## config.mk

```make
export PLATFORM = asap7
export DESIGN_NAME = alu_dispatcher_flat
export DESIGN_NICKNAME = d
export VERILOG_FILES = /design/src/rtl/alu_dispatcher_if.sv /design/src/rtl/alu_dispatcher.sv /design/src/flat_wrapper.sv
export SDC_FILE = /design/constraint.sdc
export NUM_CORES = 1
export LEC_CHECK = 0
export BUFFER_PORTS_ARGS = -buffer_cell BUFx2_ASAP7_75t_R
export CORE_UTILIZATION = 35
export CORNER = BC
export CTS_CLUSTER_SIZE = 14
export DETAILED_ROUTE_END_ITERATION = 12
export GPL_ROUTABILITY_DRIVEN = 1
export SYNTH_ARGS = -nofsm -noshare
export SYNTH_HDL_FRONTEND = slang
export SYNTH_SLANG_ARGS = --single-unit
```

## constraint.sdc

```tcl
# times in ps, capacitances in fF
create_clock -name clk -period 676 [get_ports clk]
set_clock_uncertainty 15 [all_clocks]
set_input_delay 135.2 -clock clk [delete_from_list [all_inputs] [get_ports clk]]
set_output_delay 135.2 -clock clk [all_outputs]
set_load 1 [all_outputs]
```

## src/rtl/alu_dispatcher_if.sv

```systemverilog
// Decode-side request, ALU control/response and writeback signals of alu_dispatcher.
// The slave modport is the dispatcher; the master modport is its surroundings.
interface alu_dispatcher_if #(
    parameter int unsigned OPERAND_WIDTH    = 64,
    parameter int unsigned OPCODE_ALU_WIDTH = 4,
    parameter int unsigned RD_WIDTH         = 5
);
    logic                        in_valid;
    logic                        in_ready;
    logic [OPCODE_ALU_WIDTH-1:0] in_op;
    logic [OPERAND_WIDTH-1:0]    in_a;
    logic [OPERAND_WIDTH-1:0]    in_b;
    logic [RD_WIDTH-1:0]         in_rd;

    logic [OPERAND_WIDTH-1:0]    alu_operand_1;
    logic [OPERAND_WIDTH-1:0]    alu_operand_2;
    logic [OPCODE_ALU_WIDTH-1:0] alu_op_code;
    logic                        alu_enable_comb;
    logic                        alu_enable_seq;
    logic                        alu_idle;
    logic [OPERAND_WIDTH-1:0]    alu_result_1cycle;
    logic [OPERAND_WIDTH-1:0]    alu_result_multi_cycle;

    logic                        wb_valid;
    logic                        wb_ready;
    logic [OPERAND_WIDTH-1:0]    wb_data;
    logic [RD_WIDTH-1:0]         wb_rd;
    logic                        wb_error;

    modport master (
        output in_valid, in_op, in_a, in_b, in_rd,
        input  in_ready,
        input  alu_operand_1, alu_operand_2, alu_op_code, alu_enable_comb, alu_enable_seq,
        output alu_idle, alu_result_1cycle, alu_result_multi_cycle,
        input  wb_valid, wb_data, wb_rd, wb_error,
        output wb_ready
    );

    modport slave (
        input  in_valid, in_op, in_a, in_b, in_rd,
        output in_ready,
        output alu_operand_1, alu_operand_2, alu_op_code, alu_enable_comb, alu_enable_seq,
        input  alu_idle, alu_result_1cycle, alu_result_multi_cycle,
        output wb_valid, wb_data, wb_rd, wb_error,
        input  wb_ready
    );
endinterface

```

## src/rtl/alu_dispatcher.sv

```systemverilog
// Issues one decoded ALU op at a time to a single-cycle or multi-cycle ALU path
// and holds the result (or an error) on a valid/ready writeback port.
module alu_dispatcher #(
    parameter int unsigned OPERAND_WIDTH    = 64,
    parameter int unsigned OPCODE_ALU_WIDTH = 4,
    parameter int unsigned RD_WIDTH         = 5,
    parameter int unsigned TIMEOUT_CYCLES   = 256,
    parameter int unsigned ADD_ALU_ENCODE   = 0,
    parameter int unsigned SUB_ALU_ENCODE   = 1,
    parameter int unsigned SLT_ALU_ENCODE   = 2,
    parameter int unsigned AND_ALU_ENCODE   = 3,
    parameter int unsigned XOR_ALU_ENCODE   = 4,
    parameter int unsigned OR_ALU_ENCODE    = 5,
    parameter int unsigned SRL_ALU_ENCODE   = 6,
    parameter int unsigned SLL_ALU_ENCODE   = 7,
    parameter int unsigned MUL_ALU_ENCODE   = 8
) (
    input  logic            clk,
    input  logic            rst_n,
    alu_dispatcher_if.slave bus
);
    localparam int unsigned CNT_W = (TIMEOUT_CYCLES > 2) ? $clog2(TIMEOUT_CYCLES) : 1;
    localparam logic [CNT_W-1:0] CNT_LAST = CNT_W'(TIMEOUT_CYCLES - 1);

    typedef enum logic [1:0] {
        S_IDLE,
        S_COMB,
        S_SEQ_WAIT,
        S_WB
    } state_t;

    typedef logic [OPCODE_ALU_WIDTH-1:0] opcode_t;
    typedef logic [OPERAND_WIDTH-1:0]    operand_t;
    typedef logic [RD_WIDTH-1:0]         rd_t;

    function automatic logic is_seq_op(input opcode_t op);
        return (op == OPCODE_ALU_WIDTH'(SLL_ALU_ENCODE)) ||
               (op == OPCODE_ALU_WIDTH'(SRL_ALU_ENCODE)) ||
               (op == OPCODE_ALU_WIDTH'(MUL_ALU_ENCODE));
    endfunction

    function automatic logic is_comb_op(input opcode_t op);
        return (op == OPCODE_ALU_WIDTH'(ADD_ALU_ENCODE)) ||
               (op == OPCODE_ALU_WIDTH'(SUB_ALU_ENCODE)) ||
               (op == OPCODE_ALU_WIDTH'(SLT_ALU_ENCODE)) ||
               (op == OPCODE_ALU_WIDTH'(AND_ALU_ENCODE)) ||
               (op == OPCODE_ALU_WIDTH'(XOR_ALU_ENCODE)) ||
               (op == OPCODE_ALU_WIDTH'(OR_ALU_ENCODE));
    endfunction

    state_t     state_q,    state_d;
    logic       in_ready_q, in_ready_d;
    operand_t   op1_q,      op1_d;
    operand_t   op2_q,      op2_d;
    opcode_t    opc_q,      opc_d;
    logic       en_comb_q,  en_comb_d;
    logic       en_seq_q,   en_seq_d;
    logic       wb_valid_q, wb_valid_d;
    operand_t   wb_data_q,  wb_data_d;
    rd_t        wb_rd_q,    wb_rd_d;
    logic       wb_error_q, wb_error_d;
    rd_t        rd_q,       rd_d;
    logic [CNT_W-1:0] cnt_q, cnt_d;
    logic       seen_busy_q, seen_busy_d;
    logic       seq_done;

    // State and registered outputs.
    always_ff @(posedge clk or negedge rst_n) begin
        if (!rst_n) begin
            state_q     <= S_IDLE;
            in_ready_q  <= 1'b1;
            op1_q       <= '0;
            op2_q       <= '0;
            opc_q       <= '0;
            en_comb_q   <= 1'b0;
            en_seq_q    <= 1'b0;
            wb_valid_q  <= 1'b0;
            wb_data_q   <= '0;
            wb_rd_q     <= '0;
            wb_error_q  <= 1'b0;
            rd_q        <= '0;
            cnt_q       <= '0;
            seen_busy_q <= 1'b0;
        end else begin
            state_q     <= state_d;
            in_ready_q  <= in_ready_d;
            op1_q       <= op1_d;
            op2_q       <= op2_d;
            opc_q       <= opc_d;
            en_comb_q   <= en_comb_d;
            en_seq_q    <= en_seq_d;
            wb_valid_q  <= wb_valid_d;
            wb_data_q   <= wb_data_d;
            wb_rd_q     <= wb_rd_d;
            wb_error_q  <= wb_error_d;
            rd_q        <= rd_d;
            cnt_q       <= cnt_d;
            seen_busy_q <= seen_busy_d;
        end
    end

    // Next state and next values of every registered output.
    always_comb begin
        state_d     = state_q;
        op1_d       = op1_q;
        op2_d       = op2_q;
        opc_d       = opc_q;
        en_comb_d   = en_comb_q;
        en_seq_d    = en_seq_q;
        wb_valid_d  = wb_valid_q;
        wb_data_d   = wb_data_q;
        wb_rd_d     = wb_rd_q;
        wb_error_d  = wb_error_q;
        rd_d        = rd_q;
        cnt_d       = cnt_q;
        seen_busy_d = seen_busy_q;
        seq_done    = seen_busy_q && bus.alu_idle;

        case (state_q)
            S_IDLE: begin
                if (bus.in_valid && in_ready_q) begin
                    rd_d = bus.in_rd;
                    if (is_seq_op(bus.in_op)) begin
                        state_d     = S_SEQ_WAIT;
                        op1_d       = bus.in_a;
                        op2_d       = bus.in_b;
                        opc_d       = bus.in_op;
                        en_seq_d    = 1'b1;
                        cnt_d       = '0;
                        seen_busy_d = 1'b0;
                    end else if (is_comb_op(bus.in_op)) begin
                        state_d   = S_COMB;
                        op1_d     = bus.in_a;
                        op2_d     = bus.in_b;
                        opc_d     = bus.in_op;
                        en_comb_d = 1'b1;
                    end else begin
                        state_d    = S_WB;
                        wb_valid_d = 1'b1;
                        wb_data_d  = '0;
                        wb_error_d = 1'b1;
                        wb_rd_d    = bus.in_rd;
                    end
                end
            end

            S_COMB: begin
                state_d    = S_WB;
                en_comb_d  = 1'b0;
                op1_d      = '0;
                op2_d      = '0;
                opc_d      = '0;
                wb_valid_d = 1'b1;
                wb_data_d  = bus.alu_result_1cycle;
                wb_error_d = 1'b0;
                wb_rd_d    = rd_q;
            end

            // Completion needs a busy phase first so a stale idle cannot end the op early.
            S_SEQ_WAIT: begin
                if (!bus.alu_idle) begin
                    seen_busy_d = 1'b1;
                end
                if (seq_done || (cnt_q == CNT_LAST)) begin
                    state_d    = S_WB;
                    en_seq_d   = 1'b0;
                    op1_d      = '0;
                    op2_d      = '0;
                    opc_d      = '0;
                    wb_valid_d = 1'b1;
                    wb_data_d  = seq_done ? bus.alu_result_multi_cycle : '0;
                    wb_error_d = !seq_done;
                    wb_rd_d    = rd_q;
                end else begin
                    cnt_d = cnt_q + CNT_W'(1);
                end
            end

            S_WB: begin
                if (bus.wb_ready) begin
                    state_d    = S_IDLE;
                    wb_valid_d = 1'b0;
                end
            end

            default: begin
                state_d = S_IDLE;
            end
        endcase

        in_ready_d = (state_d == S_IDLE);
    end

    assign bus.in_ready        = in_ready_q;
    assign bus.alu_operand_1   = op1_q;
    assign bus.alu_operand_2   = op2_q;
    assign bus.alu_op_code     = opc_q;
    assign bus.alu_enable_comb = en_comb_q;
    assign bus.alu_enable_seq  = en_seq_q;
    assign bus.wb_valid        = wb_valid_q;
    assign bus.wb_data         = wb_data_q;
    assign bus.wb_rd           = wb_rd_q;
    assign bus.wb_error        = wb_error_q;

endmodule

```

## src/flat_wrapper.sv

```systemverilog
// flat-port wrapper written by rule: the top's interface ports become plain ports
module alu_dispatcher_flat 
#(
    parameter int unsigned OPERAND_WIDTH    = 64,
    parameter int unsigned OPCODE_ALU_WIDTH = 4,
    parameter int unsigned RD_WIDTH         = 5,
    parameter int unsigned TIMEOUT_CYCLES   = 256,
    parameter int unsigned ADD_ALU_ENCODE   = 0,
    parameter int unsigned SUB_ALU_ENCODE   = 1,
    parameter int unsigned SLT_ALU_ENCODE   = 2,
    parameter int unsigned AND_ALU_ENCODE   = 3,
    parameter int unsigned XOR_ALU_ENCODE   = 4,
    parameter int unsigned OR_ALU_ENCODE    = 5,
    parameter int unsigned SRL_ALU_ENCODE   = 6,
    parameter int unsigned SLL_ALU_ENCODE   = 7,
    parameter int unsigned MUL_ALU_ENCODE   = 8
)
  (clk, rst_n, bus_in_valid, bus_in_op, bus_in_a, bus_in_b, bus_in_rd, bus_in_ready, bus_alu_operand_1, bus_alu_operand_2, bus_alu_op_code, bus_alu_enable_comb, bus_alu_enable_seq, bus_alu_idle, bus_alu_result_1cycle, bus_alu_result_multi_cycle, bus_wb_valid, bus_wb_data, bus_wb_rd, bus_wb_error, bus_wb_ready);
  alu_dispatcher_if #(.OPERAND_WIDTH(OPERAND_WIDTH), .OPCODE_ALU_WIDTH(OPCODE_ALU_WIDTH), .RD_WIDTH(RD_WIDTH)) bus_i ();
  input  logic clk;
  input  logic rst_n;
  input wire logic [$bits(bus_i.in_valid)-1:0] bus_in_valid;
  input wire logic [$bits(bus_i.in_op)-1:0] bus_in_op;
  input wire logic [$bits(bus_i.in_a)-1:0] bus_in_a;
  input wire logic [$bits(bus_i.in_b)-1:0] bus_in_b;
  input wire logic [$bits(bus_i.in_rd)-1:0] bus_in_rd;
  output wire logic [$bits(bus_i.in_ready)-1:0] bus_in_ready;
  output wire logic [$bits(bus_i.alu_operand_1)-1:0] bus_alu_operand_1;
  output wire logic [$bits(bus_i.alu_operand_2)-1:0] bus_alu_operand_2;
  output wire logic [$bits(bus_i.alu_op_code)-1:0] bus_alu_op_code;
  output wire logic [$bits(bus_i.alu_enable_comb)-1:0] bus_alu_enable_comb;
  output wire logic [$bits(bus_i.alu_enable_seq)-1:0] bus_alu_enable_seq;
  input wire logic [$bits(bus_i.alu_idle)-1:0] bus_alu_idle;
  input wire logic [$bits(bus_i.alu_result_1cycle)-1:0] bus_alu_result_1cycle;
  input wire logic [$bits(bus_i.alu_result_multi_cycle)-1:0] bus_alu_result_multi_cycle;
  output wire logic [$bits(bus_i.wb_valid)-1:0] bus_wb_valid;
  output wire logic [$bits(bus_i.wb_data)-1:0] bus_wb_data;
  output wire logic [$bits(bus_i.wb_rd)-1:0] bus_wb_rd;
  output wire logic [$bits(bus_i.wb_error)-1:0] bus_wb_error;
  input wire logic [$bits(bus_i.wb_ready)-1:0] bus_wb_ready;
  assign bus_i.in_valid = bus_in_valid;
  assign bus_i.in_op = bus_in_op;
  assign bus_i.in_a = bus_in_a;
  assign bus_i.in_b = bus_in_b;
  assign bus_i.in_rd = bus_in_rd;
  assign bus_in_ready = bus_i.in_ready;
  assign bus_alu_operand_1 = bus_i.alu_operand_1;
  assign bus_alu_operand_2 = bus_i.alu_operand_2;
  assign bus_alu_op_code = bus_i.alu_op_code;
  assign bus_alu_enable_comb = bus_i.alu_enable_comb;
  assign bus_alu_enable_seq = bus_i.alu_enable_seq;
  assign bus_i.alu_idle = bus_alu_idle;
  assign bus_i.alu_result_1cycle = bus_alu_result_1cycle;
  assign bus_i.alu_result_multi_cycle = bus_alu_result_multi_cycle;
  assign bus_wb_valid = bus_i.wb_valid;
  assign bus_wb_data = bus_i.wb_data;
  assign bus_wb_rd = bus_i.wb_rd;
  assign bus_wb_error = bus_i.wb_error;
  assign bus_i.wb_ready = bus_wb_ready;
  alu_dispatcher #(.OPERAND_WIDTH(OPERAND_WIDTH), .OPCODE_ALU_WIDTH(OPCODE_ALU_WIDTH), .RD_WIDTH(RD_WIDTH), .TIMEOUT_CYCLES(TIMEOUT_CYCLES), .ADD_ALU_ENCODE(ADD_ALU_ENCODE), .SUB_ALU_ENCODE(SUB_ALU_ENCODE), .SLT_ALU_ENCODE(SLT_ALU_ENCODE), .AND_ALU_ENCODE(AND_ALU_ENCODE), .XOR_ALU_ENCODE(XOR_ALU_ENCODE), .OR_ALU_ENCODE(OR_ALU_ENCODE), .SRL_ALU_ENCODE(SRL_ALU_ENCODE), .SLL_ALU_ENCODE(SLL_ALU_ENCODE), .MUL_ALU_ENCODE(MUL_ALU_ENCODE)) u_core (.clk(clk), .rst_n(rst_n), .bus(bus_i));
endmodule
```

# Yosys cells after proc, flatten, opt, wreduce, memory -nomap -nowiden
# Cells that the tools add are included.
[totals] output_inout_bits=206 ff_bits=222
[classes] n_mux=55 n_reduce_logical=25 addsub=1 n_eq_ne=22
[ops] op="64-bit 2-to-1 mux" count=12
[ops] op="64-bit case mux with 3 select lines" count=3
[ops] op="8-bit 2-to-1 mux" count=3
[ops] op="5-bit 2-to-1 mux" count=4
[ops] op="4-bit AND reduction" count=5
[ops] op="4-bit by 3-bit equality test with 1-bit output (second input constant)" count=4
[ops] op="4-bit 2-to-1 mux" count=4
[ops] op="8-bit case mux with 2 select lines" count=1
[ops] op="1-bit 2-to-1 mux" count=15
[ops] op="5-bit case mux with 3 select lines" count=1
[ops] op="4-bit case mux with 3 select lines" count=1
[ops] op="2-bit 2-to-1 mux" count=5
[ops] op="2-bit inequality test (second input constant)" count=5
[ops] op="5-bit AND reduction" count=2
[ops] op="8-bit by 1-bit adder with 8-bit output (second input constant)" count=1
[ops] op="4-bit by 2-bit equality test with 1-bit output (second input constant)" count=2
[ops] op="8-bit equality test (second input constant)" count=1
[ops] op="1-bit logical OR" count=8
[ops] op="2-bit by 1-bit inequality test with 1-bit output (second input constant)" count=4
[ops] op="2-bit case mux with 4 select lines" count=1
[ops] op="1-bit case mux with 2 select lines" count=3
[ops] op="2-bit equality test (second input constant)" count=2
[ops] op="4-bit by 1-bit equality test with 1-bit output (second input constant)" count=1
[ops] op="4-bit equality test (second input constant)" count=1
[ops] op="11 further kinds" count=14

# Depth between registers and ports, before layout
# Gate-level depths: netlist (run 1).
[depth] ltp_word=11 mapped_depth=9

# Worst setup path after synthesis (run 1)
# No wires, ideal clock.
[synth_path] path_kind="input to register" start="input bus_alu_idle" end="register u_core.op1_q[33], in the netlist u_core.bus.alu_operand_1[33]" path_slack_ps=370.3 path_stages=8 setup_time_ps=14.6 path_buffers=3 arrival_time_ps=276.1 path_cell_list="INVx1 > OA22x2 > BUFx6f > AOI211x1 > BUFx3 > BUFx3 > AND3x1 > AO21x2"
[synth_via] elab_chain_len=4
[synth_lines] item="start, declared" line_no="flat_wrapper.sv:33" rtl="input wire logic [$bits(bus_i.alu_idle)-1:0] bus_alu_idle;"
[synth_lines] item="1-bit logical AND" line_no="alu_dispatcher.sv:117" rtl="seq_done = seen_busy_q && bus.alu_idle;"
[synth_lines] item="1-bit logical OR" line_no="alu_dispatcher.sv:164" rtl="if (seq_done || (cnt_q == CNT_LAST)) begin"
[synth_lines] item="2-bit by 1-bit inequality test with 1-bit output (no source line)"
[synth_lines] item="4-bit AND reduction (no source line)"
[synth_lines] item="end signal, assigned" line_no="alu_dispatcher.sv:87" rtl="op1_q <= op1_d;"
[synth_lines] item="end, declared" line_no="alu_dispatcher.sv:53" rtl="operand_t op1_q, op1_d;"
# Every way passes these cells.
# A chain may end at the register's enable or synchronous reset.

# Worst setup path in the final report (run 1)
[layout_path] start="register u_core.cnt_q[1]" end="register u_core.op2_q[6], in the netlist u_core.bus.alu_operand_2[6]"
[layout_via] elab_chain_len=4
[layout_lines] item="start, declared" line_no="alu_dispatcher.sv:63" rtl="logic [CNT_W-1:0] cnt_q, cnt_d;"
[layout_lines] item="start signal, assigned" line_no="alu_dispatcher.sv:97" rtl="cnt_q <= cnt_d;"
[layout_lines] item="8-bit equality test" line_no="alu_dispatcher.sv:164"
[layout_lines] item="1-bit logical OR" line_no="alu_dispatcher.sv:164"
[layout_lines] item="2-bit by 1-bit inequality test with 1-bit output (no source line)"
[layout_lines] item="4-bit AND reduction (no source line)"
[layout_lines] item="end signal, assigned" line_no="alu_dispatcher.sv:88" rtl="op2_q <= op2_d;"
[layout_lines] item="end, declared" line_no="alu_dispatcher.sv:54" rtl="operand_t op2_q, op2_d;"
# Every way passes these cells.

==> results.cfg, run 1 <==
[logic_synthesis]
synth-seq-cells = 222
synthFlopType = DFFASRHQNx1
ys_async_sr_fraction = 1.000
syn-cell-area_um2 = 146.3
synth_warnings = 1
synth_common_cells = 222 x DFFASRHQNx1, 214 x INVx1, 137 x AND3x1
post_synth_num_cell_types = 32
synth_area_leader_cell = DFFASRHQNx1
synth_area_leaders = DFFASRHQNx1 58%, AND3x1 8.2%, AO222x2 7.7%, INVx1 6.4%, AO21x2 5.6%
yosysTopAreaCellShare = 0.5751
synth.most_common_cell = DFFASRHQNx1
syn_inst = 945
synth.yosys.seq_area_share = 0.5751
avgSynthCellArea_um2 = 0.1548

[placement]
placed_cells = 1729
place.gp.congestion = 0.5810
port_buffers = 475
hpwl_um = 3031
dp_slack_ps = 262.8

[floorplan]
die_w_um = 22.45
die_h_um = 22.45
core_um2 = 413.3
rows = 75
start_util = 0.3540
dieArea_um2 = 503.8
ioPinCount = 476

[clocking]
numCtsBuffers = 27
cts_tree = built
cts_resized = 0
hold_buffers = 0
clk_pin_slew_worst_paths_ps = 12
worstSkewPairLatency_ps = 76
cts.sinks = 222
root_buffer = BUFx4
postCtsSetupRepairBufs = 0
cts_max_level = 1
cts.path.max_buffers = 3

[sta]
rsz0062_at_grt = false
fin_ws_ps = 274.3
post-route-min-period_ps = 401.7
tns_ps = 0
finalSetupViolations = 0
fmax_mhz = 2490
min_period_over_period = 0.5942
tightestPinTransition_ps = 283.5
maxSlewHeadroom = 0.1140
final_max_slew_viol_count = 0
hold_violations = 0

[setup_path]
start_kind = register
worstSetupPathType = reg -> reg
rrSetupSlack_ps = 274
path_cells = OR4x2 > OA22x2 > AND2x4 > OR3x2 > BUFx6f > AO21x2
cp_slowest_cell = OR3x2
reg2regPathDepth = 6
path_max_fanout = 87
timing.rr.end = u_core.bus.alu_operand_2[6]$_DFFE_PN0P_
r2r-start = u_core.cnt_q[1]$_DFFE_PN0P_
slowest_delay_ps = 63
end_kind = register
required_ps = 728
arrival_ps = 454

[flow_run]
cap_violations = 0

[finish]
fillCellCount = 2211
instances_no_fill = 1777
final_nets = 1878
area_growth_pct = 34.40
n_antenna_cell = 0
drive_above_1_share = 0.4327

[power_and_ir_drop]
max-vdd-ir-drop_v = 0.003805
total_power_mw = 2.629
p_leak_nw = 87.63
power.density_nw_per_um2 = 13370

[grt]
grt_max_degree = 93
globalRoute.totalOverflow = 0
grt_usage = 0.09538
grt_pass1_wl_um = 6151
grt_pass1_vias = 10880

[hold_path]
hold_end = u_core.bus.wb_valid$_DFFE_PN0P_
hold_class = reg -> reg
holdPathStages = 1
hold_start = u_core.bus.wb_valid$_DFFE_PN0P_

[route]
detail_route.iter0.violations = 325
antenna_left = 0
firstDrtPassIters = 4
viasPerCell = 6.655
wl_per_cell_um = 2.331
wl_um = 4143
via_count = 11830
drc = 0

[outcome]
outcome = finished clean
[sequential cells by signal, summed over array words and instances, names as in the netlist, 2 cells and up]
register	cells
u_core.cnt_q	8
u_core.bus.alu_operand_1	64
u_core.state_q	2
u_core.bus.wb_data	64
u_core.rd_q	5
u_core.bus.wb_rd	5
u_core.bus.alu_operand_2	64
u_core.bus.alu_op_code	4
[final cells by class]
class,count,area (um2),share of cell area
sequential,222,84.16,0.4279
clock buffer,47,6.794,0.03455
timing repair buffer,483,35.59,0.1810
multi-input combinational,438,46.60,0.2370
inverter,214,9.360,0.04760
tap,150,4.374,0.02224
clock inverter,1,0.07290,0.0003707
tie,222,9.710,0.04938
[placed cells by master (no fill, tap or decap), types with 2 or more instances in the layout]
cell type / Yosys / final
AO222x2: 64 / 64
OAI21x1: 3 / 3
AND3x1: 137 / 137
OA21x2: 7 / 7
AOI21x1: 9 / 9
BUFx8: 0 / 29
AOI22x1: 2 / 2
NOR2x1: 15 / 15
NAND2x1: 13 / 13
BUFx6f: 9 / 4
AO21x1: 74 / 74
TIEHIx1: 1 / 222
OA31x2: 2 / 2
BUFx2: 43 / 487
AO21x2: 80 / 80
BUFx3: 17 / 4
BUFx4: 0 / 4
AND2x2: 10 / 10
OR3x1: 8 / 7
INVx1: 214 / 214
BUFx12: 0 / 2
OR2x2: 3 / 3
DFFASRHQNx1: 222 / 222
[how the worst max path moves through the flow]
stage                                start                                  endpoint  slack [ps]  cells after the start
6_report       u_core.cnt_q[1]$_DFFE_PN0P_   u_core.bus.alu_operand_2[6]$_DFFE_PN0P_         274                      6
4_1_cts        u_core.cnt_q[1]$_DFFE_PN0P_  u_core.bus.alu_operand_2[14]$_DFFE_PN0P_         320                      6
2_1_floorplan                 bus_alu_idle  u_core.bus.alu_operand_1[33]$_DFFE_PN0P_         370                      8
5_1_grt        u_core.cnt_q[1]$_DFFE_PN0P_   u_core.bus.alu_operand_2[9]$_DFFE_PN0P_         263                      6
3_5_place_dp                  bus_alu_idle  u_core.bus.alu_operand_2[14]$_DFFE_PN0P_         263                      7
3_3_place_gp                  bus_alu_idle  u_core.bus.alu_operand_2[11]$_DFFE_PN0P_         265                      7
[through the flow]
| step | cell area, um2 | util | hold WS, ps |
|---|---|---|---|
| final | 196.7 | 0.4758 | 23.67 |
| after floorplan | 156.0 | - | 22.04 |
| after CTS | 196.7 | 0.4758 | 23.90 |
| after global placement | 189.8 | 0.4592 | 23.32 |
| after global routing | 196.7 | 0.4758 | 24.43 |
| after detailed placement | 189.8 | 0.4592 | 23.63 |
[critical path: cells and delay by family (launching register included)]
kind                   cells  cell delay (ps)
DFF                        1               55
AOI/OAI and AO/OA          2               76
buffers and inverters      1               40
and+or+nand+nor            3              128
[power by group]
part	internal [mW]	leakage, nW	switching [mW]
clock network	0.249	5.71	0.176
registers	0.720	24.4	0.0737
logic	0.687	57.6	0.722
total	1.66	87.6	0.972
[cell families (layout without fill, tap and decap cells)]
group,Yosys count,count (layout),synth area share
xor+xnor,1,1,0.001096
other cells,1,222,0.0002989
buf+inv,284,745,0.1063
compound gates,247,247,0.2024
simple gates,190,190,0.1148
flops,222,222,0.5751
[metal layers]
| metal | track usage | part of all wire | vias to the layer above | routed length, um |
|---|---|---|---|---|
| M3 | 0.1667 | 0.42 | 941 | 1731 |
| M1 | - | - | 4272 | - |
| M6 | 0 | 0 | 2 | 0 |
| M4 | 0.05177 | 0.14 | 308 | 597 |
| M7 | 0 | 0 | - | 0 |
| M5 | 0.05112 | 0.091 | 2 | 377 |
| M2 | 0.2078 | 0.35 | 6301 | 1436 |
No activity file was read; power rests on OpenSTA's default activity.
==> inputs of run 2 (changes only) <==
==> constraint.sdc (replaced) <==
# times in ps, capacitances in fF
create_clock -name clk -period 390 [get_ports clk]
set_clock_uncertainty 15 [all_clocks]
set_input_delay 78 -clock clk [delete_from_list [all_inputs] [get_ports clk]]
set_output_delay 78 -clock clk [all_outputs]
set_load 1 [all_outputs]
==> run 2 against run 1 <==
  * Combinational power is 74% higher
  * Final cell count is 3.0% higher
  * Routed wire length is 0.80% higher
  * Register-to-register slack worse by 200 ps
  * Setup slack worse by 200 ps
  * Critical path depth is 1 lower
  * Largest power group unchanged
  * Non-clock buffer count is 60 higher
  * Final area is 2.0% higher
==> results.cfg, run 2 (synthesis results as in run 1) <==
[route]
viasPerCell = 6.630
wl_m4_um = 584
detail_route.iter0.violations = 297
wl_m2_um = 1452
antenna_left = 0
wl_per_cell_um = 2.282
firstDrtPassIters = 4
drc = 0
wl_um = 4176
via_count = 12130
wl_m3_um = 1827

[clocking]
clk_pin_slew_worst_paths_ps = 12
cts_tree = built
root_buffer = BUFx4
worstSkewPairLatency_ps = 74
numCtsBuffers = 26
cts.sinks = 222
cts.path.max_buffers = 3
cts_max_level = 1
cts_resized = 0

[grt]
grt_max_degree = 96
globalRoute.totalOverflow = 0
grt_pass1_vias = 10810
grt_usage = 0.09508
grt_pass1_wl_um = 6145

[floorplan]
start_util = 0.3540
dieArea_um2 = 503.8
core_um2 = 413.3
rows = 75
ioPinCount = 476
die_h_um = 22.45
die_w_um = 22.45

[setup_path]
r2r-start = u_core.cnt_q[1]$_DFFE_PN0P_
path_max_fanout = 76
end_kind = register
start_kind = register
required_ps = 440
crit_start = u_core.cnt_q[1]$_DFFE_PN0P_
worstSetupPathType = reg -> reg
arrival_ps = 369

[finish]
area_growth_pct = 37.06
final_cell_mix = 531 x BUFx2, 222 x DFFASRHQNx1, 222 x TIEHIx1
layout_commonest_cell = BUFx2
final_nets = 1937
drive_above_1_share = 0.4506
n_antenna_cell = 0
fillCellCount = 2188
fin_util = 0.4852

[sta]
post-route-min-period_ps = 319.7
hold_violations = 0
min_period_over_period = 0.8198
finalSetupViolations = 0
tightestPinTransition_ps = 284.3
final_max_slew_viol_count = 0
fmax_mhz = 3128
maxSlewHeadroom = 0.1117
tns_ps = 0
rsz0062_at_grt = false

[hold_path]
hold_start = bus_alu_result_1cycle[46]
hold_class = in -> reg

[placement]
port_buffers = 475
hpwl_um = 3068
place.gp.congestion = 0.5786

[power_and_ir_drop]
max-vdd-ir-drop_v = 0.006387
p_leak_nw = 90.05
total_power_mw = 4.513
power.density_nw_per_um2 = 22500

[outcome]
outcome = finished clean

[flow_run]
cap_violations = 0
## run 2: layer usage
layer	GRT usage	up-vias	part of all wire
M1	-	4384	-
M2	0.2096	6466	0.35
M3	0.1705	976	0.44
M4	0.04931	307	0.14
M5	0.04490	0	0.075
M6	0	0	0
M7	0	-	0
## run 2: critical path, stage by stage, from the launching register on
cell and delay (ps):
DFFASRHQNx1 54, OR4x2 46, OA22x2 33, AO221x2 29
BUFx6f 22, AO222x2 59
## run 2: area by class of cell
class / count / area, um2 / area share
repair buffers: 543 / 40.31 / 0.2010
well taps: 150 / 4.374 / 0.02181
multi-input cells: 438 / 46.60 / 0.2324
clock buffers: 41 / 6.036 / 0.03010
flip-flops and latches: 222 / 84.16 / 0.4196
inverters: 214 / 9.360 / 0.04667
tie cells: 222 / 9.710 / 0.04842
## run 2: where the power goes
part	switching (mW)	total [mW]	leakage, nW	internal [mW]
logic	1.27	2.46	60.7	1.20
clock network	0.292	0.675	5.03	0.383
registers	0.127	1.38	24.4	1.25
total	1.68	4.51	90.0	2.83
## run 2: final timing paths
check	cells after the start	slack, ps	endpoint
hold reg to reg	1	24	u_core.bus.wb_valid$_DFFE_PN0P_
hold / removal	2	6	u_core.bus.wb_data[46]$_DFFE_PN0P_
min in group asynchronous	1	11	u_core.seen_busy_q$_DFFE_PN0P_
max in group asynchronous	2	209	u_core.bus.alu_operand_2[30]$_DFFE_PN0P_
setup / recovery	5	70	u_core.bus.wb_data[30]$_DFFE_PN0P_
setup reg to reg	5	70	u_core.bus.wb_data[30]$_DFFE_PN0P_
## run 2: timing repair
item,CTS,global route
hold buffers,2,46
setup buffers,0,0
hold endpoints to repair,2,46
## run 2: through the flow
| step | setup slack, ps | instances | cell area (um2) | hold slack [ps] |
|---|---|---|---|---|
| 3_5_place_dp | 90.81 | 1741 | 191.0 | 23.63 |
| 3_3_place_gp | 95.33 | 1741 | 191.0 | 23.40 |
| 2_1_floorplan | 133.6 | 1166 | 156.0 | 22.04 |
| 5_1_grt | 72.26 | 1830 | 200.5 | 0.02443 |
| 4_1_cts | 92.74 | 1784 | 197.2 | 0.5026 |
| 6_report | 70.27 | 1830 | 200.5 | 5.642 |
==> inputs of run 3 (changes only) <==
==> constraint.sdc (replaced) <==
# times in ps, capacitances in fF
create_clock -name clk -period 331 [get_ports clk]
set_clock_uncertainty 15 [all_clocks]
set_input_delay 66.2 -clock clk [delete_from_list [all_inputs] [get_ports clk]]
set_output_delay 66.2 -clock clk [all_outputs]
set_load 1 [all_outputs]
==> run 3 against run 2 <==
  * Utilization rose by 5.2 points
  * Non-clock buffer count up 277
  * Global-route usage rose by 0.92 points
  * Final cell count increased by 15%
  * Sequential cell count stayed put
  * Largest power group unchanged
  * Register-to-register slack got worse by 43 ps
  * Fmax is 5.2% higher
  * Final area rose by 11%
==> results.cfg, run 3 (synthesis results as in run 1) <==
[outcome]
outcome = finished clean

[sta]
min_period_over_period = 0.9181
maxSlewHeadroom = 0.5318
post-route-min-period_ps = 303.9
final_max_slew_viol_count = 0
tightestPinTransition_ps = 149.8
holdWs_ps = 4.649
hold_violations = 0
fmax_mhz = 3291
tns_ps = 0
rsz0062_at_grt = false
finalSetupViolations = 0
fin_ws_ps = 27.12

[route]
viasPerCell = 6.288
firstDrtPassIters = 4
detail_route.iter0.violations = 303
wl_per_cell_um = 2.126
antenna_left = 0
wl_um = 4491
via_count = 13280
drc = 0

[power_and_ir_drop]
power_frac_comb = 0.563
p_leak_nw = 103.6
power.density_nw_per_um2 = 25760
p_switching_mw = 2.099
p_clk_frac = 0.154
p_sw_frac = 0.3671
internal_power_mw = 3.619
seqPwrFrac = 0.284
max-vdd-ir-drop_v = 0.007523

[floorplan]
die_w_um = 22.45
core_um2 = 413.3
dieArea_um2 = 503.8
ioPinCount = 476
rows = 75
die_h_um = 22.45
start_util = 0.3540

[finish]
instances_no_fill = 2112
area_growth_pct = 51.66
drive_above_1_share = 0.5296
layout_commonest_cell = BUFx2
final_nets = 2215
n_antenna_cell = 0
finalInstanceArea_um2 = 221.9
final_cell_mix = 795 x BUFx2, 222 x DFFASRHQNx1, 222 x TIEHIx1

[clocking]
postCtsSetupRepairBufs = 0
cts_max_level = 1
cts_tree = built
worstSkewPairLatency_ps = 75
cts.sinks = 222
clk_pin_slew_worst_paths_ps = 11
numCtsBuffers = 27
cts.path.max_buffers = 3
root_buffer = BUFx4

[placement]
hpwl_um = 3240
placed_cells = 1753
dp_slack_ps = 41.84
port_buffers = 475
place_area_um2 = 192.2
place.gp.congestion = 0.5850

[setup_path]
end_kind = register
r2r-start = u_core.cnt_q[1]$_DFFE_PN0P_
path_max_fanout = 35
cp_slowest_cell = DFFASRHQNx1
arrival_ps = 358
start_kind = register
reg2regPathDepth = 6
timing.rr.end = u_core.bus.alu_operand_2[11]$_DFFE_PN0P_
slowest_delay_ps = 54
path_cells = OR4x2 > OA22x2 > AND2x4 > OR3x2 > BUFx6f > AO21x2
required_ps = 385
worstSetupPathType = reg -> reg
rrSetupSlack_ps = 27

[flow_run]
cap_violations = 0

[grt]
grt_pass1_wl_um = 6809
globalRoute.totalOverflow = 0
grt_usage = 0.1043
grt_max_degree = 62
grt_pass1_vias = 12530

[hold_path]
hold_start = bus_in_op[3]
hold_class = in -> reg
hold_end = u_core.bus.alu_op_code[3]$_DFFE_PN0P_
holdPathStages = 3
run 3: metrics by stage:
stage,utilization,total power [mW]
after floorplan,-,3.952
after global routing,0.5369,5.935
final,0.5369,5.717
after global placement,0.4651,4.581
after detailed placement,0.4651,4.597
after CTS,0.5358,5.734
run 3: critical path: cells and delay by family, from the launching register on:
| kind | cells | cell delay, ps |
|---|---|---|
| compound gates | 2 | 61 |
| buf+inv | 1 | 29 |
| flops | 1 | 54 |
| simple gates | 3 | 111 |
run 3: timing repair:
action | CTS | global route
gates resized for setup | 0 | 0
hold endpoints to repair | 226 | 6
hold buffers | 307 | 6
run 3: power groups by stage:
stage / Clock [mW] / Sequential [mW] / Combinational (mW)
CTS: 0.891 / 1.62 / 3.22
floorplan: 0 / 1.62 / 2.34
global route: 0.925 / 1.64 / 3.37
global placement: 0 / 1.64 / 2.94
finish: 0.878 / 1.62 / 3.22
detailed placement: 0 / 1.64 / 2.95
run 3: area by class of cell:
cell class                      count  area (um2)
Multi-Input combinational cell    438       46.60
Tie cell                          222       9.710
Timing Repair Buffer              820       60.86
Clock buffer                       44       6.721
Fill cell                        2125       191.4
Sequential cell                   222       84.16
Inverter                          214       9.360
Clock inverter                      2      0.1458
Tap cell                          150       4.374
run 3: worst max-delay path by stage:
stage / from / endpoint / slack (ps) / depth (start not counted)
global placement: u_core.cnt_q[1]$_DFFE_PN0P_ / u_core.bus.alu_operand_1[1]$_DFFE_PN0P_ / 46 / 7
CTS: u_core.cnt_q[1]$_DFFE_PN0P_ / u_core.bus.alu_operand_1[1]$_DFFE_PN0P_ / 39 / 7
finish: u_core.cnt_q[1]$_DFFE_PN0P_ / u_core.bus.alu_operand_2[11]$_DFFE_PN0P_ / 27 / 6
detailed placement: u_core.cnt_q[1]$_DFFE_PN0P_ / u_core.bus.alu_op_code[2]$_DFFE_PN0P_ / 42 / 7
global route: u_core.cnt_q[1]$_DFFE_PN0P_ / u_core.bus.alu_operand_1[1]$_DFFE_PN0P_ / 23 / 7
floorplan: u_core.cnt_q[1]$_DFFE_PN0P_ / u_core.bus.alu_operand_1[33]$_DFFE_PN0P_ / 75 / 8
run 3: layer usage:
layer  global-route usage  vias to the layer above  wire length, um
M4                0.04716                      320              622
M3                 0.1984                     1077             2016
M1                      -                     4944                -
M5                0.04259                        6              317
M2                 0.2286                     6929             1534
M6                      0                        4                0
M7                      0                        -                0
